==> src/rtl/mio_pkg.sv <==
// mio_pkg -- definitions shared by the MIO bus arbiter and its neighbours.
//   MIO_DATA_W   : default data/address width of the MIO bus
//   arb_state_t  : arbiter FSM state encoding (IDLE / ACCESS / DONE)
//   MIO_RGN_*    : MIO address regions, taken from address bits [31:28]
//   mio_region() : extracts the region nibble from a byte address
package mio_pkg;

  localparam int unsigned MIO_DATA_W = 32;

  typedef enum logic [1:0] {
    ST_IDLE   = 2'd0,
    ST_ACCESS = 2'd1,
    ST_DONE   = 2'd2
  } arb_state_t;

  localparam logic [3:0] MIO_RGN_RAM   = 4'h0;
  localparam logic [3:0] MIO_RGN_PITCH = 4'h2;
  localparam logic [3:0] MIO_RGN_TIMER = 4'h3;
  localparam logic [3:0] MIO_RGN_GP    = 4'hc;
  localparam logic [3:0] MIO_RGN_PS2   = 4'hd;
  localparam logic [3:0] MIO_RGN_GPIO  = 4'he;
  localparam logic [3:0] MIO_RGN_SW    = 4'hf;

  function automatic logic [3:0] mio_region(input logic [MIO_DATA_W-1:0] addr);
    return addr[MIO_DATA_W-1 -: 4];
  endfunction

endpackage

==> src/rtl/mio_arbiter_if.sv <==
// mio_arbiter_if -- bundles both master request channels and the MIO
// decoder bus of the arbiter.
//   m0_* : CPU channel       (req, we, addr, wdata in; ack, rdata out)
//   m1_* : sequencer DMA     (same shape as m0)
//   bus_addr/bus_wdata/bus_we : to MIO decoder addr / cpu_out / mem_w
//   bus_rdata                 : from MIO decoder cpu_in
// Modports:
//   slave  : the arbiter side
//   master : the side that drives requests and models the decoder
interface mio_arbiter_if #(
  parameter int unsigned DATA_W = mio_pkg::MIO_DATA_W
);

  logic              m0_req;
  logic              m0_we;
  logic [DATA_W-1:0] m0_addr;
  logic [DATA_W-1:0] m0_wdata;
  logic              m0_ack;
  logic [DATA_W-1:0] m0_rdata;

  logic              m1_req;
  logic              m1_we;
  logic [DATA_W-1:0] m1_addr;
  logic [DATA_W-1:0] m1_wdata;
  logic              m1_ack;
  logic [DATA_W-1:0] m1_rdata;

  logic [DATA_W-1:0] bus_addr;
  logic [DATA_W-1:0] bus_wdata;
  logic              bus_we;
  logic [DATA_W-1:0] bus_rdata;

  modport slave (
    input  m0_req, m0_we, m0_addr, m0_wdata,
    input  m1_req, m1_we, m1_addr, m1_wdata,
    input  bus_rdata,
    output m0_ack, m0_rdata, m1_ack, m1_rdata,
    output bus_addr, bus_wdata, bus_we
  );

  modport master (
    output m0_req, m0_we, m0_addr, m0_wdata,
    output m1_req, m1_we, m1_addr, m1_wdata,
    output bus_rdata,
    input  m0_ack, m0_rdata, m1_ack, m1_rdata,
    input  bus_addr, bus_wdata, bus_we
  );

endinterface

==> src/rtl/mio_arbiter.sv <==
// mio_arbiter -- two-master arbiter in front of the MIO address decoder.
// m0 (CPU) and m1 (sequencer DMA) share one MIO bus. A transaction runs
// IDLE -> ACCESS (WAIT_CYCLES cycles) -> DONE (ack pulse) -> IDLE, so one
// transaction completes every WAIT_CYCLES+2 cycles under sustained load.
//
// Parameters:
//   WAIT_CYCLES : ACCESS cycles before read capture (1..15)
//   DATA_W      : data/address width (must match the interface)
// Ports:
//   clk   : clock, all state on rising edge
//   rst   : asynchronous active-high reset
//   mio   : mio_arbiter_if.slave (master channels + decoder bus)
//   busy  : high in any state other than IDLE
//   owner : index of the current or last granted master (1 after reset)
//
// Build option:
//   MIO_ARB_RR_EN : when defined, contention alternates away from owner
//                   (round-robin); otherwise m0 always wins contention.
module mio_arbiter
  import mio_pkg::*;
#(
  parameter int unsigned WAIT_CYCLES = 1,
  parameter int unsigned DATA_W      = MIO_DATA_W
) (
  input  logic            clk,
  input  logic            rst,
  mio_arbiter_if.slave    mio,
  output logic            busy,
  output logic            owner
);

  localparam logic [3:0] WAIT_LOAD = 4'(WAIT_CYCLES);

  arb_state_t        state_q;
  arb_state_t        state_d;

  logic [3:0]        cnt_q;
  logic              lat_we_q;
  logic [DATA_W-1:0] lat_addr_q;
  logic [DATA_W-1:0] lat_wdata_q;
  logic              owner_q;
  logic [DATA_W-1:0] m0_rdata_q;
  logic [DATA_W-1:0] m1_rdata_q;

  logic              load_en;
  logic              cap_en;
  logic              win;
  logic              in_access;

  // Returns the master to grant; with no request it keeps the last owner
  // so the result is always defined.
  function automatic logic pick_winner(input logic r0, input logic r1,
                                       input logic last);
`ifdef MIO_ARB_RR_EN
    if (r0 && r1) return ~last;
    if (r0)       return 1'b0;
    if (r1)       return 1'b1;
    return last;
`else
    if (r0) return 1'b0;
    if (r1) return 1'b1;
    return last;
`endif
  endfunction

  assign win = pick_winner(mio.m0_req, mio.m1_req, owner_q);

  // ---------------------------------------------------------------------
  // FSM state register
  // ---------------------------------------------------------------------
  always_ff @(posedge clk or posedge rst) begin
    if (rst) begin
      state_q <= ST_IDLE;
    end else begin
      state_q <= state_d;
    end
  end

  // ---------------------------------------------------------------------
  // FSM next state and datapath controls
  // ---------------------------------------------------------------------
  always_comb begin
    state_d = state_q;
    load_en = 1'b0;
    cap_en  = 1'b0;
    unique case (state_q)
      ST_IDLE: begin
        if (mio.m0_req || mio.m1_req) begin
          load_en = 1'b1;
          state_d = ST_ACCESS;
        end
      end
      ST_ACCESS: begin
        // Counter reaches 0 on this edge: leave ACCESS. Read data is
        // captured here, while the decoder still sees the address, so the
        // rdata register already holds it during the DONE/ack cycle.
        if (cnt_q == 4'd1) begin
          state_d = ST_DONE;
          cap_en  = ~lat_we_q;
        end
      end
      ST_DONE: begin
        state_d = ST_IDLE;
      end
      default: begin
        state_d = ST_IDLE;
      end
    endcase
  end

  // ---------------------------------------------------------------------
  // Request latch, wait counter and owner
  // ---------------------------------------------------------------------
  always_ff @(posedge clk or posedge rst) begin
    if (rst) begin
      cnt_q       <= '0;
      lat_we_q    <= 1'b0;
      lat_addr_q  <= '0;
      lat_wdata_q <= '0;
      owner_q     <= 1'b1;
    end else if (load_en) begin
      cnt_q       <= WAIT_LOAD;
      owner_q     <= win;
      lat_we_q    <= win ? mio.m1_we    : mio.m0_we;
      lat_addr_q  <= win ? mio.m1_addr  : mio.m0_addr;
      lat_wdata_q <= win ? mio.m1_wdata : mio.m0_wdata;
    end else if (state_q == ST_ACCESS) begin
      cnt_q <= cnt_q - 4'd1;
    end
  end

  // ---------------------------------------------------------------------
  // Per-master read data registers
  // ---------------------------------------------------------------------
  always_ff @(posedge clk or posedge rst) begin
    if (rst) begin
      m0_rdata_q <= '0;
      m1_rdata_q <= '0;
    end else if (cap_en) begin
      if (owner_q) begin
        m1_rdata_q <= mio.bus_rdata;
      end else begin
        m0_rdata_q <= mio.bus_rdata;
      end
    end
  end

  // ---------------------------------------------------------------------
  // Outputs: decoded from registered state only, so reset clears the bus
  // strobe without waiting for a clock edge.
  // ---------------------------------------------------------------------
  assign in_access     = (state_q == ST_ACCESS);

  assign mio.bus_addr  = in_access ? lat_addr_q  : '0;
  assign mio.bus_wdata = in_access ? lat_wdata_q : '0;
  // The counter still holds its load value only in the first ACCESS cycle.
  assign mio.bus_we    = in_access && lat_we_q && (cnt_q == WAIT_LOAD);

  assign mio.m0_ack    = (state_q == ST_DONE) && !owner_q;
  assign mio.m1_ack    = (state_q == ST_DONE) &&  owner_q;
  assign mio.m0_rdata  = m0_rdata_q;
  assign mio.m1_rdata  = m1_rdata_q;

  assign busy          = (state_q != ST_IDLE);
  assign owner         = owner_q;

endmodule

==> src/flat_wrapper.sv <==
// flat-port wrapper written by rule: the top's interface ports become plain ports
module mio_arbiter_flat import mio_pkg::*;
#(
  parameter int unsigned WAIT_CYCLES = 1,
  parameter int unsigned DATA_W      = MIO_DATA_W
)
  (clk, rst, busy, owner, mio_m0_req, mio_m0_we, mio_m0_addr, mio_m0_wdata, mio_m1_req, mio_m1_we, mio_m1_addr, mio_m1_wdata, mio_bus_rdata, mio_m0_ack, mio_m0_rdata, mio_m1_ack, mio_m1_rdata, mio_bus_addr, mio_bus_wdata, mio_bus_we);
  mio_arbiter_if #(.DATA_W(DATA_W)) mio_i ();
  input  logic clk;
  input  logic rst;
  output logic busy;
  output logic owner;
  input wire logic [$bits(mio_i.m0_req)-1:0] mio_m0_req;
  input wire logic [$bits(mio_i.m0_we)-1:0] mio_m0_we;
  input wire logic [$bits(mio_i.m0_addr)-1:0] mio_m0_addr;
  input wire logic [$bits(mio_i.m0_wdata)-1:0] mio_m0_wdata;
  input wire logic [$bits(mio_i.m1_req)-1:0] mio_m1_req;
  input wire logic [$bits(mio_i.m1_we)-1:0] mio_m1_we;
  input wire logic [$bits(mio_i.m1_addr)-1:0] mio_m1_addr;
  input wire logic [$bits(mio_i.m1_wdata)-1:0] mio_m1_wdata;
  input wire logic [$bits(mio_i.bus_rdata)-1:0] mio_bus_rdata;
  output wire logic [$bits(mio_i.m0_ack)-1:0] mio_m0_ack;
  output wire logic [$bits(mio_i.m0_rdata)-1:0] mio_m0_rdata;
  output wire logic [$bits(mio_i.m1_ack)-1:0] mio_m1_ack;
  output wire logic [$bits(mio_i.m1_rdata)-1:0] mio_m1_rdata;
  output wire logic [$bits(mio_i.bus_addr)-1:0] mio_bus_addr;
  output wire logic [$bits(mio_i.bus_wdata)-1:0] mio_bus_wdata;
  output wire logic [$bits(mio_i.bus_we)-1:0] mio_bus_we;
  assign mio_i.m0_req = mio_m0_req;
  assign mio_i.m0_we = mio_m0_we;
  assign mio_i.m0_addr = mio_m0_addr;
  assign mio_i.m0_wdata = mio_m0_wdata;
  assign mio_i.m1_req = mio_m1_req;
  assign mio_i.m1_we = mio_m1_we;
  assign mio_i.m1_addr = mio_m1_addr;
  assign mio_i.m1_wdata = mio_m1_wdata;
  assign mio_i.bus_rdata = mio_bus_rdata;
  assign mio_m0_ack = mio_i.m0_ack;
  assign mio_m0_rdata = mio_i.m0_rdata;
  assign mio_m1_ack = mio_i.m1_ack;
  assign mio_m1_rdata = mio_i.m1_rdata;
  assign mio_bus_addr = mio_i.bus_addr;
  assign mio_bus_wdata = mio_i.bus_wdata;
  assign mio_bus_we = mio_i.bus_we;
  mio_arbiter #(.WAIT_CYCLES(WAIT_CYCLES), .DATA_W(DATA_W)) u_core (.clk(clk), .rst(rst), .mio(mio_i), .busy(busy), .owner(owner));
endmodule
==> config.mk <==
export PLATFORM = asap7
export DESIGN_NAME = mio_arbiter_flat
export DESIGN_NICKNAME = d
export VERILOG_FILES = /design/src/rtl/mio_pkg.sv /design/src/rtl/mio_arbiter_if.sv /design/src/rtl/mio_arbiter.sv /design/src/flat_wrapper.sv
export SDC_FILE = /design/constraint.sdc
export NUM_CORES = 1
export LEC_CHECK = 0
export BUFFER_PORTS_ARGS = -buffer_cell BUFx2_ASAP7_75t_R
export CORE_AREA = 1 1 20.5 25.5
export CORNER = TC
export DETAILED_ROUTE_END_ITERATION = 16
export DIE_AREA = 0 0 21.5 26.5
export GPL_TIMING_DRIVEN = 0
export SLEW_MARGIN = 20
export SYNTH_ARGS = -nofsm -noshare
export SYNTH_HDL_FRONTEND = slang
export SYNTH_SLANG_ARGS = --single-unit
==> constraint.sdc <==
# times in ps, capacitances in fF
create_clock -name clk -period 612 [get_ports clk]
set_input_delay 122.4 -clock clk [delete_from_list [all_inputs] [get_ports clk]]
set_output_delay 122.4 -clock clk [all_outputs]
set_load 2 [all_outputs]
## Word level (Yosys, flattened, before mapping)

Index checks and enable logic that the tools add are counted.
W data, S select, Z words.

- Word-level logic and storage cells: 49
- Register bits after elaboration: 136
- Output and inout port bits: 133
- Input bits: 166

- Multiplexer cells: 21
- Reduce and logical (&&, ||, !) cells: 12
- $add $sub $neg: 1
- Bitwise operators: 2
- Equal/unequal tests: 5

Operators with widths:

| cell | count |
|---|---|
| $mux W32 | 4 |
| $mux W1 | 12 |
| $mux W4 | 2 |
| $reduce_and A2 Y1 | 3 |
| $eq A4 B1 Y1 const B | 1 |
| $logic_and A1 B1 Y1 | 4 |
| $mux W2 | 2 |
| $pmux W2 S2 | 1 |
| $reduce_bool A2 Y1 | 2 |
| $sub A4 B1 Y4 const B | 1 |
| $eq A2 B1 Y1 const B | 1 |
| $eq A2 B2 Y1 const B | 1 |
| $logic_not A2 Y1 | 1 |
| $ne A2 B1 Y1 const B | 1 |
| $ne A2 B2 Y1 const B | 1 |
| $not A1 Y1 | 2 |
| $logic_not A1 Y1 | 1 |
| $logic_or A1 B1 Y1 | 1 |

## Logic depth before layout (Yosys ltp)

Gate-level depths: netlist of the first run.

- Word-level depth: 5
- Mapped depth: 7
- Gate-level depth less buffers: 5

## Worst setup path after synthesis of the first run

No wires, ideal clock.

- Path kind: reg-to-output
- From: register u_core.state_q[0]
- To: output mio_bus_addr[0]
- Data required time: 489.6 ps
- Path slack: 277.3 ps
- Path buffers: 2
- Arrival: 212.3 ps
- Cell stages (with the launch flop): 6
- Path through: DFFASRHQNx1 -> INVx1 -> NAND2x1 -> BUFx2 -> BUFx2 -> NOR2x1

- Cells in the longest elaborated chain, start to end: 2

Ends and longest elaborated chain:

| element | RTL line | source |
|---|---|---|
| from (decl) | mio_arbiter.sv:34 | `arb_state_t state_q;` |
| from (signal assigned) | mio_arbiter.sv:75 | `state_q <= state_d;` |
| $eq A2 B1 Y1 | mio_arbiter.sv:152 | `assign in_access = (state_q == ST_ACCESS);` |
| $mux W32 | mio_arbiter.sv:154 | `assign mio.bus_addr = in_access ? lat_addr_q : '0;` |
| to (decl) | flat_wrapper.sv:26 | `output wire logic [$bits(mio_i.bus_addr)-1:0] mio_bus_addr;` |

Every way passes these cells.

## Worst setup path after layout of the first run

- From: register u_core.state_q[0]
- To: output mio_bus_wdata[18]

- Cells in the longest elaborated chain, start to end: 2

Ends and longest elaborated chain:

| element | RTL line | source |
|---|---|---|
| $eq A2 B1 Y1 | mio_arbiter.sv:152 |  |
| $mux W32 | mio_arbiter.sv:155 | `assign mio.bus_wdata = in_access ? lat_wdata_q : '0;` |
| to (decl) | flat_wrapper.sv:27 | `output wire logic [$bits(mio_i.bus_wdata)-1:0] mio_bus_wdata;` |

Every way passes these cells.

==> metrics.md, run 1 <==
| Metric | Value |
|---|---|
| Status | complete, no violations |
| Most frequent CP cell | BUFx2 |
| Final Hold Vio Count | 0 |
| Post-Route WL | 3.19 mm |
| Clock share of power | 0.187 |
| Setup bufs post-CTS | 0 |
| M3 GRT Util | 0.138 |
| Synth cell types | 22 |
| Grt M4 use | 0.0349 |
| Reg power frac | 0.322 |
| Net Sw Frac | 0.424 |
| Largest net degree at the start of global routing | 52 |
| Final Core Density | 0.313 |
| Global-route wire length before repair | 4.83 mm |
| Num ports | 299 |
| Share of cells above drive strength 1 | 0.343 |
| Power Total | 0.00182 W |
| PortBufs | 298 |
| Max_cap viols | 0 |
| Pwr Density | 12300 mW/mm^2 |
| Syn avg cell area | 0.149 sq um |
| Clock latency on the worst-skew pair | 81 ps |
| Post-Synthesis Cells | 720 |
| RSZ-0062 raised after global routing | false |
| GRT Max-Usage Layer | M3 |
| Total Routing Usage GR | 0.0686 |
| Synth top area cells | DFFASRHQNx1, AOI21x1, AOI22x1 |
| Synth-to-Final Area Change | 37.8% |
| Comb power frac | 0.491 |
| Final ANT Viol Nets | 0 |
| Buf/Inv on CP | 4 |
| Cell area after layout | 148 sq um |
| Post-placement cell area | 141 sq um |
| GR Util M2 | 0.136 |
| CP Data Arrival Time | 365 ps |
| Hold WC Path Type | primary input to async pin |
| Highest clock rate | 2050 MHz |
| Yosys synthesis warning count | 1 |
| Internal power | 0.00105 W |
| Max incr delay on CP | 70 ps |
| Dpl hpwl | 2.58 mm |
| CP Max Fanout | 10 |
| Setup TNS | 0 ps |
| Die Height | 26.5 um |
| Vias in the first global route | 8531 |
| Syn Std Cell Area | 107 sq um |
| Number of core rows | 90 |
| Hold Worst Slack | 54.6 ps |
| Slew margin rel. | 0.542 |
| Seq cells post-synth | 136 |
| H-tree Lvls | 4 |
| Cell taking the most area after synthesis | DFFASRHQNx1 |
| Worst setup path class | register to primary output |
| Peak supply drop | 2620 uV |
| Clock Tree Buf Depth | 2 |
| Core area | 472 sq um |
| Initial Util | 0.227 |
| Clock Skew | 7.93 ps |
| Hold-fix buffers at CTS | 0 |
| CTS root buffer | BUFx8 |
| Yosys top cell area share | 0.480 |
| CTS Buf Count | 17 |
| Avg WL per Cell | 2.34 um |
| CP required | 490 ps |
| Slowest-stage cell, CP | DFFASRHQNx1 |
| CTS clk-pin slew, worst paths | 13 ps |
| Filler cells | 2244 |
| Diodes inserted | 0 |
| DRT Pass-1 Iters | 4 |
| Routability congestion estimate | 0.543 |
| Sequential fraction of the synthesis area | 0.480 |
| DRC Markers | 0 |
| Fin crit period | 487 ps |
| CTS-repair resized insts | 0 |
| Slew @ Worst Pin | 146 ps |
| Slew Limit Fails | 0 |
| Starting DRT DRC Count | 138 |
| Leakage | 101 nW |
| Tcrit/Tclk final | 0.796 |
| # setup viols final | 0 |
| DIE WIDTH | 21.5 um |
| CP Capture Type | primary output |
| Layout Nets | 1340 |
| Via count | 8434 |
| Total grt overflow | 0 |
| Clock sink count | 136 |
| Die Footprint | 570 sq um |
| Via density | 6.18 |
| Critical path cell sequence | INVx1 -> NAND2x1 -> BUFx2 -> BUFx2 -> NOR2x1 -> BUFx2 |
| Psw | 0.000771 W |
| Startpoint Class | register |
| CP top delay family | buffers and inverters |
| CTS tree | done |
==> power by group through the flow <==
stage	Combinational [W]	Clock (W)	Sequential (W)
4_1_cts	0.000909	0.000346	0.000587
5_1_grt	0.000948	0.000355	0.000594
6_report	0.000892	0.000340	0.000585
2_1_floorplan	0.000635	0	0.000575
3_5_place_dp	0.000907	0	0.000592
3_3_place_gp	0.000901	0	0.000592
==> final timing paths <==
kind / from / to / slack, ps / depth (start not counted)
min in group clk: u_core.mio.m1_rdata[12]$_DFFE_PP0P_ / u_core.mio.m1_rdata[12]$_DFFE_PP0P_ / 58 / 1
worst min register to register: u_core.mio.m1_rdata[12]$_DFFE_PP0P_ / u_core.mio.m1_rdata[12]$_DFFE_PP0P_ / 58 / 1
max in group asynchronous: rst / u_core.lat_wdata_q[2]$_DFFE_PP0P_ / 438 / 3
worst min-delay path: rst / u_core.lat_wdata_q[19]$_DFFE_PP0P_ / 55 / 2
worst max-delay path: u_core.state_q[0]$_DFFE_PP0P_ / mio_bus_wdata[18] / 125 / 6
worst max register to register: u_core.state_q[1]$_DFFE_PP0P_ / u_core.lat_wdata_q[31]$_DFFE_PP0P_ / 316 / 7
==> kinds of logic after synthesis <==
group                     after synthesis  synth area share
and+or+nand+nor                       207             0.181
AOI/OAI and AO/OA                     206             0.240
buffers and inverters                 169            0.0968
DFF                                   136             0.480
xor gates and xnor gates                1           0.00149
other                                   1          0.000407
==> placed cells by master, fill, tap and decap left out <==
master / count
AO21x1: 5
INVx1: 105
OAI21x1: 2
AND4x1: 65
OA21x2: 4
NAND2x1: 66
BUFx12f: 5
XNOR2x2: 1
AND3x1: 3
DFFASRHQNx1: 136
BUFx24: 2
AOI211x1: 1
BUFx16f: 16
AND5x2: 1
BUFx10: 3
NOR2x1: 65
AND2x2: 4
OA22x2: 1
INVx4: 3
AOI22x1: 64
TIEHIx1: 136
NAND3x1: 2
BUFx8: 1
AND2x4: 1
BUFx2: 341
AOI21x1: 129
BUFx3: 15
INVx5: 3
INVx3: 5
==> layer usage <==
| metal | part of all wire | wire (um) |
|---|---|---|
| M7 | 0 | 0 |
| M6 | 0 | 0 |
| M5 | 0.055 | 175 |
| M4 | 0.10 | 334 |
| M3 | 0.48 | 1530 |
| M2 | 0.36 | 1150 |
==> cells in the mapped netlist <==
cell type	instances
OA21x2	4
INVx1	106
AOI21x1	129
AND2x4	1
AOI211x1	1
DFFASRHQNx1	136
AND4x1	65
XNOR2x2	1
NOR2x1	65
AOI22x1	64
NAND3x1	2
NAND2x1	66
BUFx12f	5
AO21x1	5
AND2x2	4
OA22x2	1
OAI21x1	2
TIEHIx1	1
AND3x1	3
AND5x2	1
BUFx3	15
BUFx2	43
==> metrics by stage <==
step / std cells / worst slack [ps]
after floorplan: 855 / 230
after global placement: 1333 / 122
after detailed placement: 1335 / 199
after CTS: 1365 / 109
after global routing: 1365 / 99.5
final: 1365 / 125
==> area by class of cell <==
type	instances	area (sq um)	area share
inverters	106	4.69	0.0317
tie cells	136	5.95	0.0402
flip-flops and latches	136	51.6	0.348
clock inverters	10	0.831	0.00562
well taps	180	5.25	0.0355
repair buffers	300	22.6	0.153
clock buffers	20	5.92	0.0400
plain buffers	63	5.76	0.0389
multi-input cells	414	45.4	0.307
==> sequential cells by signal, indices dropped and copies added (netlist names) <==
signal               count
u_core.mio.m1_rdata     32
u_core.state_q           2
u_core.lat_we_q          1
u_core.mio.m0_rdata     32
u_core.lat_wdata_q      32
u_core.lat_addr_q       32
u_core.owner             1
u_core.cnt_q             4
No activity file was read; power rests on OpenSTA's default activity.
==> inputs of run 2 (changes only) <==
- ABC_AREA: unset -> 1
- CORE_AREA: 1 1 20.5 25.5 -> 1 1 21.2 26.5
- DIE_AREA: 0 0 21.5 26.5 -> 0 0 22.2 27.5
- clock period: 612 -> 430 ps (I/O delays scaled with it)
==> metrics.md, run 2 <==
| Metric | Value |
|---|---|
| CTS root buffer | BUFx8 (unchanged) |
| Clock share of power | 0.186 (was 0.187) |
| Comb power frac | 0.528 (was 0.491) |
| Final Hold Vio Count | 0 (unchanged) |
| Clock sink count | 136 (unchanged) |
| Hold Worst Slack | 16.5 ps (was 54.6 ps) |
| Post-Route WL | 3.41 mm (was 3.19 mm) |
| Synth cell count leaders | DFFASRHQNx1, NOR2x1, OAI21x1 (was DFFASRHQNx1, AOI21x1, INVx1) |
| Yosys synthesis warning count | 1 (unchanged) |
| CTS Buf Count | 17 (unchanged) |
| Die Height | 27.5 um (was 26.5 um) |
| Slew @ Worst Pin | 123 ps (was 146 ps) |
| Synth cell types | 26 (was 22) |
| DRT Pass-1 Iters | 4 (unchanged) |
| Via density | 6.23 (was 6.18) |
| Psw | 0.00123 W (was 0.000771 W) |
| Largest net degree at the start of global routing | 53 (was 52) |
| # setup viols final | 0 (unchanged) |
| Dpl hpwl | 2.68 mm (was 2.58 mm) |
| Clock latency on the worst-skew pair | 79 ps (was 81 ps) |
| Most used DFF post-synth | DFFASRHQNx1 (unchanged) |
| Filler cells | 2377 (was 2244) |
| Final ANT Viol Nets | 0 (unchanged) |
| Highest clock rate | 2430 MHz |
| Worst setup path class | register to primary output (unchanged) |
| Synth-to-Final Area Change | 35.8% (was 37.8%) |
| Number of core rows | 94 (was 90) |
| Syn Std Cell Area | 116 sq um (was 107 sq um) |
| Fin cells | 1410 (was 1365) |
| Peak supply drop | 4600 uV (was 2620 uV) |
| Status | complete, no violations (unchanged) |
| Vias in the first global route | 8660 (was 8531) |
| CTS clk-pin slew, worst paths | 13 ps (about the same) |
| Routability congestion estimate | 0.552 (was 0.543) |
| DRC Markers | 0 (unchanged) |
| Startpoint Class | register (unchanged) |
| Critical path cell sequence | BUFx2 -> INVx1 -> BUFx2 -> BUFx3 -> AND3x1 -> BUFx2 (was INVx1 -> NAND2x1 -> BUFx2 -> BUFx2 -> NOR2x1 -> BUFx2) |
| Core area | 511 sq um (was 472 sq um) |
| Ys async rst share | 1.00 (unchanged) |
| Avg WL per Cell | 2.42 um (was 2.34 um) |
| Footprint of the multi-input gates | 54.9 sq um (was 45.4 sq um) |
| Clock Tree Buf Depth | 2 (unchanged) |
| Via count | 8780 (was 8434) |
| Setup bufs post-CTS | 0 (unchanged) |
| Initial Util | 0.227 (about the same) |
| Pwr Density | 17500 mW/mm^2 (was 12300 mW/mm^2) |
| Num ports | 299 (unchanged) |
| DIE WIDTH | 22.2 um (was 21.5 um) |
| Internal power | 0.00153 W (was 0.00105 W) |
| Max incr delay on CP | 54 ps (was 70 ps) |
| Die Footprint | 611 sq um (was 570 sq um) |
| Clock Skew | 5.84 ps (was 7.93 ps) |
| Tcrit/Tclk final | 0.958 |
| Layout Nets | 1375 (was 1340) |
| Reg power frac | 0.286 (was 0.322) |
| FF+latch area | 51.6 sq um (unchanged) |
| CP Capture Type | primary output (unchanged) |
| Most common cell after layout, fill and taps aside | BUFx2 (unchanged) |
| Sequential fraction of the synthesis area | 0.444 (was 0.480) |
| Slowest-stage cell, CP | DFFASRHQNx1 (unchanged) |
| Seq cells post-synth | 136 (unchanged) |
| Slew Limit Fails | 0 (unchanged) |
| Fin crit period | 412 ps |
| Post-Synthesis Cells | 756 (was 720) |
| Syn avg cell area | 0.154 sq um (was 0.149 sq um) |
| CP Data Arrival Time | 326 ps (was 365 ps) |
| Share of cells above drive strength 1 | 0.331 (was 0.343) |
| Most frequent cells in the layout | BUFx2, DFFASRHQNx1, TIEHIx1 (unchanged) |
| Xor and xnor area share after synthesis | 0 (was 0.00149) |
| Total Routing Usage GR | 0.0685 (was 0.0686) |
| Simple-gate share of the synthesized area | 0.253 (was 0.181) |
| Max_cap viols | 0 (unchanged) |
| Final Core Density | 0.308 (was 0.313) |
| Global-route wire length before repair | 5.10 mm (was 4.83 mm) |
| Diodes inserted | 0 (unchanged) |
| Post-synthesis compound-gate area fraction | 0.220 (was 0.240) |
| # placed instances | 1379 (was 1335) |
| Largest family of logic cells by synthesized area | simple AND/OR/NAND/NOR gates (was compound AO/OA/AOI/OAI gates) |
| Yosys top cell area share | 0.444 (was 0.480) |
| Most frequent CP cell | BUFx2 (unchanged) |
| Net Sw Frac | 0.445 (was 0.424) |
| Most numerous cell in the Yosys netlist | DFFASRHQNx1 (unchanged) |
| Hold WC Path Type | primary input to async pin (unchanged) |
| Slew margin rel. | 0.615 (was 0.542) |
| Leakage | 104 nW (was 101 nW) |
| Cell taking the most area after synthesis | DFFASRHQNx1 (unchanged) |
| Synth top area cells | DFFASRHQNx1, OAI21x1, NOR2x1 (was DFFASRHQNx1, AOI21x1, AOI22x1) |
| Crit path launch | u_core.owner$_DFFE_PP1P_ (was u_core.state_q[0]$_DFFE_PP0P_) |
| PortBufs | 298 (unchanged) |
| H-tree Lvls | 4 (unchanged) |
| Adder-cell share of the synthesized area | 0 (unchanged) |
| CP required | 344 ps (was 490 ps) |
| CTS tree | done (unchanged) |
| RSZ-0062 raised after global routing | false (unchanged) |
| Total grt overflow | 0 (unchanged) |
| CP Max Fanout | 10 (unchanged) |
| Reg2reg start | u_core.state_q[1]$_DFFE_PP0P_ (unchanged) |
| Starting DRT DRC Count | 121 (was 138) |
run 2: cell types whose count changed in the layout (fill, tap and decap cells not counted), sizes merged, moves of 3 or more:
cell | before | now
NAND3 | 2 | 65
NAND2 | 66 | 69
NOR2 | 65 | 136
AOI22 | 64 | 1
OAI22 | 0 | 65
OAI21 | 2 | 130
AOI21 | 129 | 2
AND2 | 5 | 1
OA21 | 4 | 0
AND4 | 65 | 0
INV | 116 | 85
run 2: final timing paths:
| check | slack (ps) | endpoint | depth (start not counted) |
|---|---|---|---|
| min reg2reg | 59 | u_core.lat_wdata_q[14]$_DFFE_PP0P_ | 1 |
| max | 18 | mio_m1_ack | 6 |
| max reg2reg | 126 | u_core.mio.m1_rdata[21]$_DFFE_PP0P_ | 7 |
| min in group clk | 26 | u_core.lat_addr_q[11]$_DFFE_PP0P_ | 3 |
| min | 17 | u_core.mio.m0_rdata[4]$_DFFE_PP0P_ | 2 |
| max in group asynchronous | 305 | u_core.lat_addr_q[21]$_DFFE_PP0P_ | 3 |
run 2: critical path, delay by kind of cell (launching register included):
family / cells / cell delay [ps]
buffers and inverters: 5 / 158
flip-flops: 1 / 53
AND/OR/NAND/NOR: 1 / 31
run 2: logic make-up after synthesis:
| logic type | Yosys count |
|---|---|
| and+or+nand+nor | 277 |
| buffers and inverters | 139 |
| DFF | 136 |
| other | 1 |
| AOI/OAI and AO/OA | 203 |
run 2: per-stage QoR:
step,setup slack (ps),area (sq um),setup TNS (ps),power [W]
4_1_cts,7.59,158,0,0.00279
2_1_floorplan,84.3,122,0,0.00185
3_3_place_gp,-25.9,149,-25.9,0.00226
5_1_grt,0.511,158,0,0.00287
6_report,18.1,158,0,0.00276
3_5_place_dp,58.5,150,0,0.00227
run 2: final cells by class:
type,count,share of cell area
Multi-Input combinational cell,480,0.349
Tie cell,136,0.0377
Tap cell,188,0.0348
Clock buffer,22,0.0398
Inverter,76,0.0218
Sequential cell,136,0.327
Buffer,62,0.0391
Clock inverter,10,0.00759
Timing Repair Buffer,300,0.143
run 2: routing by layer:
| layer | up-vias | track usage | wire length [um] |
|---|---|---|---|
| M1 | 3247 | - | - |
| M2 | 4842 | 0.144 | 1230 |
| M3 | 580 | 0.128 | 1550 |
| M4 | 111 | 0.0442 | 483 |
| M5 | 0 | 0.0230 | 147 |
| M6 | 0 | 0 | 0 |
| M7 | - | 0 | 0 |
run 2: what timing repair did:
item,4_1_cts,5_1_grt
gates cloned,0,0
hold buffers,0,0
endpoints found under the hold margin,0,0
endpoints found under the setup margin,50,2
resized for setup,5,1
run 2: power by group through the flow:
stage	Combinational [W]	Sequential, W	Clock [W]
CTS	0.00148	0.000788	0.000521
global route	0.00154	0.000798	0.000534
finish	0.00146	0.000788	0.000513
detailed placement	0.00148	0.000793	0
floorplan	0.00107	0.000779	0
global placement	0.00146	0.000796	0
==> inputs of run 3 (changes only) <==
==> constraint.sdc (replaced) <==
# times in ps, capacitances in fF
create_clock -name clk -period 430 [get_ports clk]
set_input_delay 64.5 -clock clk [delete_from_list [all_inputs] [get_ports clk]]
set_output_delay 64.5 -clock clk [all_outputs]
set_load 2 [all_outputs]
==> metrics.md, run 3 (synthesis results as in run 2) <==
| Metric | Value |
|---|---|
| Status | complete, no violations (unchanged) |
| Max_cap viols | 0 (unchanged) |
| Slew margin rel. | 0.612 (was 0.615) |
| Worst setup margin | 38.3 ps (was 18.1 ps) |
| Worst reg-to-reg setup slack | 127 ps (was 126 ps) |
| Fin cells | 1411 (was 1410) |
| Critical path cell sequence | INVx2 -> NOR2x2 -> INVx3 -> BUFx2 -> NOR2x1 -> BUFx2 (was BUFx2 -> INVx1 -> BUFx2 -> BUFx3 -> AND3x1 -> BUFx2) |
| Peak supply drop | 4600 uV (about the same) |
| Startpoint Class | register (unchanged) |
| Clock Skew | 5.86 ps (was 5.84 ps) |
| Via count | 8771 (was 8780) |
| Slew @ Worst Pin | 124 ps (was 123 ps) |
| Layout Nets | 1376 (was 1375) |
| Worst setup path class | register to primary output (unchanged) |
| Via density | 6.22 (was 6.23) |
| Power Total | 0.00275 W (was 0.00276 W) |
| Final Hold Vio Count | 0 (unchanged) |
| Slowest-stage cell, CP | DFFASRHQNx1 (unchanged) |
| Final ANT Viol Nets | 0 (unchanged) |
| Core area | 511 sq um (unchanged) |
| H-tree Lvls | 4 (unchanged) |
| Share of cells above drive strength 1 | 0.332 (was 0.331) |
| FF-to-FF path depth | 6 (was 7) |
| CP Max Fanout | 12 (was 10) |
| Global-route wire length before repair | 5.10 mm (about the same) |
| Most frequent CP cell | BUFx2 (unchanged) |
| Hold Path End | u_core.lat_addr_q[11]$_DFFE_PP0P_ |
| DRC Markers | 0 (unchanged) |
| CTS tree | done (unchanged) |
| Most frequent cells in the layout | BUFx2, DFFASRHQNx1, TIEHIx1 (unchanged) |
| RSZ-0062 raised after global routing | false (unchanged) |
| Setup bufs post-CTS | 0 (unchanged) |
| Diodes inserted | 0 (unchanged) |
| Fin crit period | 392 ps (was 412 ps) |
| Clock sink count | 136 (unchanged) |
| Pwr Density | 17500 mW/mm^2 (about the same) |
| DRT Pass-1 Iters | 4 (unchanged) |
| PortBufs | 298 (unchanged) |
| Die Footprint | 611 sq um (unchanged) |
| Clock Tree Buf Depth | 2 (unchanged) |
| Filler cells | 2380 (was 2377) |
| Num ports | 299 (unchanged) |
| Hold Worst Slack | 5.04 ps (was 16.5 ps) |
| Initial Util | 0.227 (unchanged) |
| Routability congestion estimate | 0.552 (unchanged) |
| Synth-to-Final Area Change | 35.8% (about the same) |
| Leakage | 104 nW (about the same) |
| DIE WIDTH | 22.2 um (unchanged) |
| Most common cell after layout, fill and taps aside | BUFx2 (unchanged) |
| Final Core Density | 0.308 (about the same) |
| CP required | 366 ps (was 344 ps) |
| Crit Reg-Reg Endpoint | u_core.mio.m1_rdata[21]$_DFFE_PP0P_ (unchanged) |
| Tcrit/Tclk final | 0.911 (was 0.958) |
| Vias in the first global route | 8666 (was 8660) |
| CTS Buf Count | 17 (unchanged) |
| Largest net degree at the start of global routing | 53 (unchanged) |
| Clock latency on the worst-skew pair | 79 ps (about the same) |
| Total grt overflow | 0 (unchanged) |
| Dpl hpwl | 2.68 mm (unchanged) |
| Slew Limit Fails | 0 (unchanged) |
| Total Routing Usage GR | 0.0685 (about the same) |
| CP Capture Type | primary output (unchanged) |
| CP Data Arrival Time | 327 ps (was 326 ps) |
| Highest clock rate | 2550 MHz (was 2430 MHz) |
| Max incr delay on CP | 66 ps (was 54 ps) |
| # placed instances | 1379 (unchanged) |
| CTS clk-pin slew, worst paths | 14 ps (was 13 ps) |
| Reg2reg start | u_core.state_q[0]$_DFFE_PP0P_ (was u_core.state_q[1]$_DFFE_PP0P_) |
| Avg WL per Cell | 2.41 um (was 2.42 um) |
| Hold WC Path Type | primary input to register (was primary input to async pin) |
| Die Height | 27.5 um (unchanged) |
| Post-Route WL | 3.41 mm (about the same) |
| Starting DRT DRC Count | 118 (was 121) |
| CTS root buffer | BUFx8 (unchanged) |
| Worst hold start | mio_m1_addr[11] |
| WHS Path Cells | 3 |
| # setup viols final | 0 (unchanged) |
| Pre-CTS worst setup slack | 80.0 ps (was 58.5 ps) |
| Number of core rows | 94 (unchanged) |
[run 3: how the worst max path moves through the flow]
stage                               end  slack, ps  cells past startpoint                          start
6_report               mio_bus_wdata[3]         38                      6  u_core.state_q[1]$_DFFE_PP0P_
5_1_grt                mio_bus_wdata[3]         18                      6  u_core.state_q[1]$_DFFE_PP0P_
4_1_cts                 mio_bus_addr[3]         -8                      7  u_core.state_q[1]$_DFFE_PP0P_
2_1_floorplan  u_core.owner$_DFFE_PP1P_        106                      1                            rst
3_5_place_dp          mio_bus_wdata[14]         80                      7  u_core.state_q[1]$_DFFE_PP0P_
3_3_place_gp   u_core.owner$_DFFE_PP1P_         -4                      2                            rst
[run 3: routing by layer]
layer	routed length [um]	track usage	share of wire
M2	1230	0.144	0.36
M3	1550	0.128	0.46
M4	479	0.0441	0.14
M5	145	0.0229	0.043
M6	0	0	0
M7	0	0	0
[run 3: area by class of cell]
cell class / count / area [sq um] / share of cell area
Buffer: 62 / 6.12 / 0.0388
Clock buffer: 22 / 6.27 / 0.0398
Clock inverter: 10 / 1.20 / 0.00758
Inverter: 76 / 3.44 / 0.0218
Multi-Input combinational cell: 480 / 54.9 / 0.349
Sequential cell: 136 / 51.6 / 0.327
Tap cell: 188 / 5.48 / 0.0348
Tie cell: 136 / 5.95 / 0.0377
Timing Repair Buffer: 301 / 22.7 / 0.144
[run 3: stage by stage]
stage / TNS (ps) / area (sq um)
after floorplan: 0 / 122
after global placement: -4.41 / 149
after detailed placement: 0 / 150
after CTS: -160 / 158
after global routing: 0 / 158
final: 0 / 158
[run 3: worst max-delay path: cells and delay by family (launching register included)]
family	cells	cell delay, ps
buffers and inverters	4	134
DFF	1	66
and+or+nand+nor	2	43
[run 3: repair_timing]
item                       CTS  global route
hold buffers                 1             0
hold endpoints to repair     6             0
resized for setup            0             3
setup endpoints to repair   30            50
[run 3: where the power goes]
| group | switching (W) | internal [W] | leakage (nW) |
|---|---|---|---|
| registers | 0.000122 | 0.000666 | 23.8 |
| clock network | 0.000192 | 0.000320 | 11.0 |
| logic | 0.000913 | 0.000541 | 68.7 |
